## src/rtl/arcsin_seq.sv

```systemverilog
// rtl/arcsin_seq.sv - sequential coarse/fine arcsin over the sine-hundredths table
// Optional nearest-angle rounding when ARCSIN_NEAREST_EN is defined.
module arcsin_seq #(
    parameter int unsigned COARSE_STEP = 10
) (
    input  logic       clk_i,
    input  logic       rst_n_i,
    input  logic       start_i,
    input  logic       sign_i,
    input  logic       whole_i,
    input  logic [6:0] fraction_i,
    output logic       busy_o,
    output logic       done_o,
    output logic       err_o,
    output logic       angle_sign_o,
    output logic [6:0] angle_o
);
    typedef enum logic [1:0] {S_IDLE, S_COARSE, S_FINE, S_DONE} state_t;

    localparam logic [7:0] STEP = 8'(COARSE_STEP);

    state_t     state_q, state_d;
    logic [6:0] k_q, k_d, tgt_q, tgt_d, angle_q, angle_d;
    logic       sign_q, sign_d, err_pend_q, err_pend_d;
    logic       busy_q, busy_d, done_q, done_d, err_q, err_d, asign_q, asign_d;
    logic [6:0] t_k;
    logic [7:0] k_step, k_inc, f0_diff;

    function automatic logic [6:0] sin_tbl(input logic [6:0] k);
        logic [6:0] t;
        case (k)
            7'd0: t = 7'd0;   7'd1: t = 7'd1;   7'd2: t = 7'd3;   7'd3: t = 7'd5;
            7'd4: t = 7'd6;   7'd5: t = 7'd8;   7'd6: t = 7'd10;  7'd7: t = 7'd12;
            7'd8: t = 7'd13;  7'd9: t = 7'd15;  7'd10: t = 7'd17; 7'd11: t = 7'd19;
            7'd12: t = 7'd20; 7'd13: t = 7'd22; 7'd14: t = 7'd24; 7'd15: t = 7'd25;
            7'd16: t = 7'd27; 7'd17: t = 7'd29; 7'd18: t = 7'd30; 7'd19: t = 7'd32;
            7'd20: t = 7'd34; 7'd21: t = 7'd35; 7'd22: t = 7'd37; 7'd23: t = 7'd39;
            7'd24: t = 7'd40; 7'd25: t = 7'd42; 7'd26: t = 7'd43; 7'd27: t = 7'd45;
            7'd28: t = 7'd46; 7'd29: t = 7'd48; 7'd30: t = 7'd50; 7'd31: t = 7'd51;
            7'd32: t = 7'd52; 7'd33: t = 7'd54; 7'd34: t = 7'd55; 7'd35: t = 7'd57;
            7'd36: t = 7'd58; 7'd37: t = 7'd60; 7'd38: t = 7'd61; 7'd39: t = 7'd62;
            7'd40: t = 7'd64; 7'd41: t = 7'd65; 7'd42: t = 7'd66; 7'd43: t = 7'd68;
            7'd44: t = 7'd69; 7'd45: t = 7'd70; 7'd46: t = 7'd71; 7'd47: t = 7'd73;
            7'd48: t = 7'd74; 7'd49: t = 7'd75; 7'd50: t = 7'd76; 7'd51: t = 7'd77;
            7'd52: t = 7'd78; 7'd53: t = 7'd79; 7'd54: t = 7'd80; 7'd55: t = 7'd81;
            7'd56: t = 7'd82; 7'd57: t = 7'd83; 7'd58: t = 7'd84; 7'd59: t = 7'd85;
            7'd60: t = 7'd86; 7'd61: t = 7'd87; 7'd62: t = 7'd88;
            7'd63, 7'd64: t = 7'd89;
            7'd65: t = 7'd90; 7'd66: t = 7'd91;
            7'd67, 7'd68: t = 7'd92;
            7'd69, 7'd70: t = 7'd93;
            7'd71: t = 7'd94;
            7'd72, 7'd73: t = 7'd95;
            7'd74, 7'd75: t = 7'd96;
            7'd76, 7'd77, 7'd78: t = 7'd97;
            7'd79, 7'd80, 7'd81: t = 7'd98;
            7'd82, 7'd83, 7'd84, 7'd85, 7'd86, 7'd87, 7'd88, 7'd89: t = 7'd99;
            default: t = 7'd100;
        endcase
        return t;
    endfunction

`ifdef ARCSIN_NEAREST_EN
    logic [6:0] t_km1;
    assign t_km1 = sin_tbl(k_q - 7'd1);
`endif

    assign t_k     = sin_tbl(k_q);
    assign k_step  = {1'b0, k_q} + STEP;
    assign k_inc   = {1'b0, k_q} + 8'd1;
    assign f0_diff = k_inc - STEP;

    always_comb begin
        state_d    = state_q;
        k_d        = k_q;
        tgt_d      = tgt_q;
        sign_d     = sign_q;
        err_pend_d = err_pend_q;
        busy_d     = busy_q;
        done_d     = 1'b0;
        err_d      = err_q;
        asign_d    = asign_q;
        angle_d    = angle_q;
        case (state_q)
            S_IDLE: begin
                if (start_i) begin
                    tgt_d  = whole_i ? 7'd100 : fraction_i;
                    sign_d = sign_i;
                    k_d    = 7'd0;
                    if (fraction_i > 7'd99 || (whole_i && fraction_i != 7'd0)) begin
                        err_pend_d = 1'b1;
                        sign_d     = 1'b0;
                        state_d    = S_DONE;
                    end else begin
                        err_pend_d = 1'b0;
                        busy_d     = 1'b1;
                        state_d    = S_COARSE;
                    end
                end
            end
            S_COARSE: begin
                if (t_k >= tgt_q) begin
                    k_d     = (k_inc > STEP) ? f0_diff[6:0] : 7'd0;
                    state_d = S_FINE;
                end else if (k_step > 8'd90) begin
                    k_d     = k_inc[6:0];
                    state_d = S_FINE;
                end else begin
                    k_d = k_step[6:0];
                end
            end
            S_FINE: begin
                if (t_k >= tgt_q) begin
                    state_d = S_DONE;
`ifdef ARCSIN_NEAREST_EN
                    // ties between neighbours resolve to the lower angle
                    if (k_q != 7'd0 && t_k != tgt_q && (tgt_q - t_km1) <= (t_k - tgt_q))
                        k_d = k_q - 7'd1;
`endif
                end else begin
                    k_d = k_inc[6:0];
                end
            end
            S_DONE: begin
                state_d = S_IDLE;
                done_d  = 1'b1;
                busy_d  = 1'b0;
                err_d   = err_pend_q;
                angle_d = k_q;
                asign_d = sign_q && (k_q != 7'd0);
            end
            default: state_d = S_IDLE;
        endcase
    end

    always_ff @(posedge clk_i or negedge rst_n_i) begin
        if (!rst_n_i) begin
            state_q    <= S_IDLE;
            k_q        <= 7'd0;
            tgt_q      <= 7'd0;
            sign_q     <= 1'b0;
            err_pend_q <= 1'b0;
            busy_q     <= 1'b0;
            done_q     <= 1'b0;
            err_q      <= 1'b0;
            asign_q    <= 1'b0;
            angle_q    <= 7'd0;
        end else begin
            state_q    <= state_d;
            k_q        <= k_d;
            tgt_q      <= tgt_d;
            sign_q     <= sign_d;
            err_pend_q <= err_pend_d;
            busy_q     <= busy_d;
            done_q     <= done_d;
            err_q      <= err_d;
            asign_q    <= asign_d;
            angle_q    <= angle_d;
        end
    end

    assign busy_o       = busy_q;
    assign done_o       = done_q;
    assign err_o        = err_q;
    assign angle_sign_o = asign_q;
    assign angle_o      = angle_q;
endmodule

```

## config.mk

```make
export PLATFORM = asap7
export DESIGN_NAME = arcsin_seq
export DESIGN_NICKNAME = d
export VERILOG_FILES = /design/src/rtl/arcsin_seq.sv
export SDC_FILE = /design/constraint.sdc
export NUM_CORES = 1
export LEC_CHECK = 0
export BUFFER_PORTS_ARGS = -buffer_cell BUFx2_ASAP7_75t_R
export CORE_MARGIN = 3
export CORE_UTILIZATION = 54
export CORNER = TC
export DETAILED_ROUTE_END_ITERATION = 8
export GPL_TIMING_DRIVEN = 1
export PLACE_DENSITY_LB_ADDON = 0.08
export REMOVE_ABC_BUFFERS = 1
export SLEW_MARGIN = 20
export SYNTH_ARGS = -nofsm -noshare
export SYNTH_HDL_FRONTEND = slang
export SYNTH_SLANG_ARGS = --single-unit
```

## constraint.sdc

```tcl
# times in ps, capacitances in fF
create_clock -name clk_i -period 560 [get_ports clk_i]
set_input_delay 56 -clock clk_i [delete_from_list [all_inputs] [get_ports clk_i]]
set_output_delay 56 -clock clk_i [all_outputs]
set_load 2 [all_outputs]
```

==> reports/results.ini <==
[timing]
setup_slack_ps = 42.8
setup_viol = 0
holdWs_ps = 15.7
rsz0062_at_grt = no
fin_crit_sh = 0.924
period_minus_slack_ps = 517
finClkSkew_ps = 4.50
worstMarginPinSlew_ps = 177
finalMaxSlewViolations = 0
hold_violations = 0
slew_headroom = 0.448
fmax_mhz = 1930

[power]
comb_power_share = 0.739
p_leak_nw = 37.6
p_seq_frac = 0.190
sw_frac_of_total = 0.463
p_per_area_nw_per_um2 = 14300
p_int_uw = 369
p_sw_uw = 319
ir_worst_vdd_uv = 2570
p_clk_frac = 0.071

[synth]
ys_ff_latch = 29
synth_async_sr_flop_share = 1.00
synth.distinct_cells = 39
synth-warning-count = 1
syn_area_sq_um = 43.9
postSynthAreaPerCell_sq_um = 0.118
synth_ff_type = DFFASRHQNx1
synth-seq-area-share = 0.250
postSynthCellCount = 372

[floorplan]
start_util = 0.567
coreArea_sq_um = 77.4
die_w_um = 15.0
fp.dieH_um = 15.0
rows = 32
io-pin-count = 23
die-area_sq_um = 226

[route]
ant_nets = 0
post_drt_via_cell_ratio = 7.45
vias = 3540
wl_m3_um = 515
wl_m4_um = 85
drt_first_pass_iters = 4
drt_iter0_markers = 98
wirelength_um = 1010
wire_per_inst_um = 2.12
wl_m2_um = 369
post-route-drc-count = 0

[layout]
final_core_util = 0.620
insertedDiodeCount = 0
area_growth_pct = 9.19
stdcell_area_sq_um = 48.0
fillers = 458
seq_area_sq_um = 11.0
drive_gt1_frac = 0.345
multi_input_area_sq_um = 28.4
layout.nets = 422

[setup_path]
r2r_end = k_q[3]
end_kind = register
r2r_setup_slack_ps = 43
worst-path-buf-inv = 1
path_class = register to register
crit_path_top_delay_cell = DFFASRHQNx1
r2r_start = k_q[2]
worstPathRequired_ps = 610
crit_path_max_incr_delay_ps = 77
worstPathCellList = INVx1 -> OR4x1 -> OA211x2 -> AO32x1 -> XNOR2x1 -> OR4x1 -> OA211x2 -> OA22x2 -> AND5x1 -> OR3x2
start_kind = register
crit_family = simple AND/OR/NAND/NOR gates
crit_arrival_ps = 567
crit_path_max_fanout = 15
r2r_cells = 10

[place]
dp_hpwl_um = 742
gp_congestion = 0.575
numPortBuffers = 22
place_ws_ps = 52.5
dpl_cell_area_sq_um = 47.1

[global_routing]
grt_max_degree = 30
grt_pass1_vias = 3207
grt_overflow = 0
grt_usage = 0.0526
grt_pass1_wl_um = 1600

[hold_path]
hp-start = sign_i
hold_end = sign_q
holdPathStages = 3
hp-class = input port to register

[clock_network]
holdBufCountCts = 0
clkSlewWorstSetupHoldPaths_ps = 33
clockBufferDepth = 2
clock-sinks = 29
clock_latency_ps = 53
cts_made_buffers = 5
tritoncts = built
clock-root-buffer = BUFx2
cts_setup_buffers = 0
post_cts_resize_count = 0
htreeDepth = 2

[status]
status = completed

[run]
cap_violations = 0

[flip-flops by register name (all words and copies together), names as in the netlist]
name and cells:
angle_o 7, k_q 7, tgt_q 7, state_q 2
angle_sign_o 1, busy_o 1, done_o 1, err_o 1
err_pend_q 1, sign_q 1
[cells in the mapped netlist (10+ instances only)]
cell	count	area (sq um)
INVx1	31	1.36
OA21x2	31	3.16
AO21x1	29	2.54
DFFASRHQNx1	29	11.0
NAND2x1	26	2.27
BUFx2	24	1.75
OR3x1	24	2.10
AND3x1	22	1.92
AND2x2	21	1.84
OAI21x1	15	1.75
NOR2x1	14	1.22
XNOR2x2	11	1.76
AOI21x1	10	1.17
OR4x1	10	1.02
[metrics by stage]
stage / cells / power [mW] / TNS, ps
2_1_floorplan: 365 / 0.549 / -177
5_1_grt: 475 / 0.715 / 0
4_1_cts: 475 / 0.687 / 0
6_report: 475 / 0.688 / 0
3_5_place_dp: 467 / 0.638 / 0
3_3_place_gp: 467 / 0.635 / 0
[cells by family after synthesis]
family	Yosys count	share of synthesized area
fa+ha+maj	2	0.00597
compound gates	120	0.305
flops	29	0.250
simple gates	141	0.291
buf+inv	67	0.103
xor+xnor	12	0.0441
other cells	1	0.000995
[placed cells by master (no fill, tap or decap), types with 4 or more instances in the layout]
master / instances
AND2x2: 21
AND3x1: 22
AND4x1: 8
AO21x1: 29
AO221x1: 5
AO32x1: 6
AOI21x1: 10
BUFx2: 27
BUFx3: 13
DFFASRHQNx1: 29
INVx1: 31
NAND2x1: 26
NOR2x1: 14
OA211x2: 9
OA21x2: 31
OA22x2: 4
OAI21x1: 15
OR2x2: 9
OR3x1: 24
OR3x2: 4
OR4x1: 10
TIEHIx1: 29
XNOR2x2: 11
[how the worst max path moves through the flow]
stage,from,endpoint,cells after the start,slack (ps)
2_1_floorplan,k_q[2],k_q[3],10,-34
3_3_place_gp,k_q[3],k_q[3],11,57
3_5_place_dp,k_q[3],k_q[3],11,53
4_1_cts,k_q[3],k_q[3],11,50
5_1_grt,k_q[2],k_q[3],10,35
6_report,k_q[2],k_q[3],10,43
[cell type report]
type / count / area share
clock buffers: 7 / 0.0161
clock inverters: 1 / 0.00182
inverters: 32 / 0.0301
multi-input cells: 275 / 0.591
flip-flops and latches: 29 / 0.229
well taps: 64 / 0.0389
tie cells: 29 / 0.0264
repair buffers: 38 / 0.0662
[worst reg2reg max path: cells and delay by family, from the launching register on]
family	cells	stage delay, ps
xor gates and xnor gates	1	28
and+or+nand+nor	4	180
buffers and inverters	1	59
DFF	1	77
AOI/OAI and AO/OA	4	170
[per-layer routing]
metal / vias to the layer above / part of all wire / GRT usage
M7: - / 0 / 0
M4: 25 / 0.085 / 0.00845
M6: 0 / 0 / 0
M3: 244 / 0.51 / 0.111
M1: 1352 / - / -
M5: 0 / 0.034 / 0.0137
M2: 1919 / 0.37 / 0.119
[power by group through the flow]
| stage | Clock, mW | Combinational (mW) | Sequential [mW] |
|---|---|---|---|
| finish | 0.0492 | 0.509 | 0.130 |
| global route | 0.0511 | 0.531 | 0.133 |
| CTS | 0.0492 | 0.507 | 0.130 |
| detailed placement | 0 | 0.506 | 0.133 |
| global placement | 0 | 0.503 | 0.132 |
| floorplan | 0 | 0.387 | 0.163 |
(Power assumes the default switching activity.)
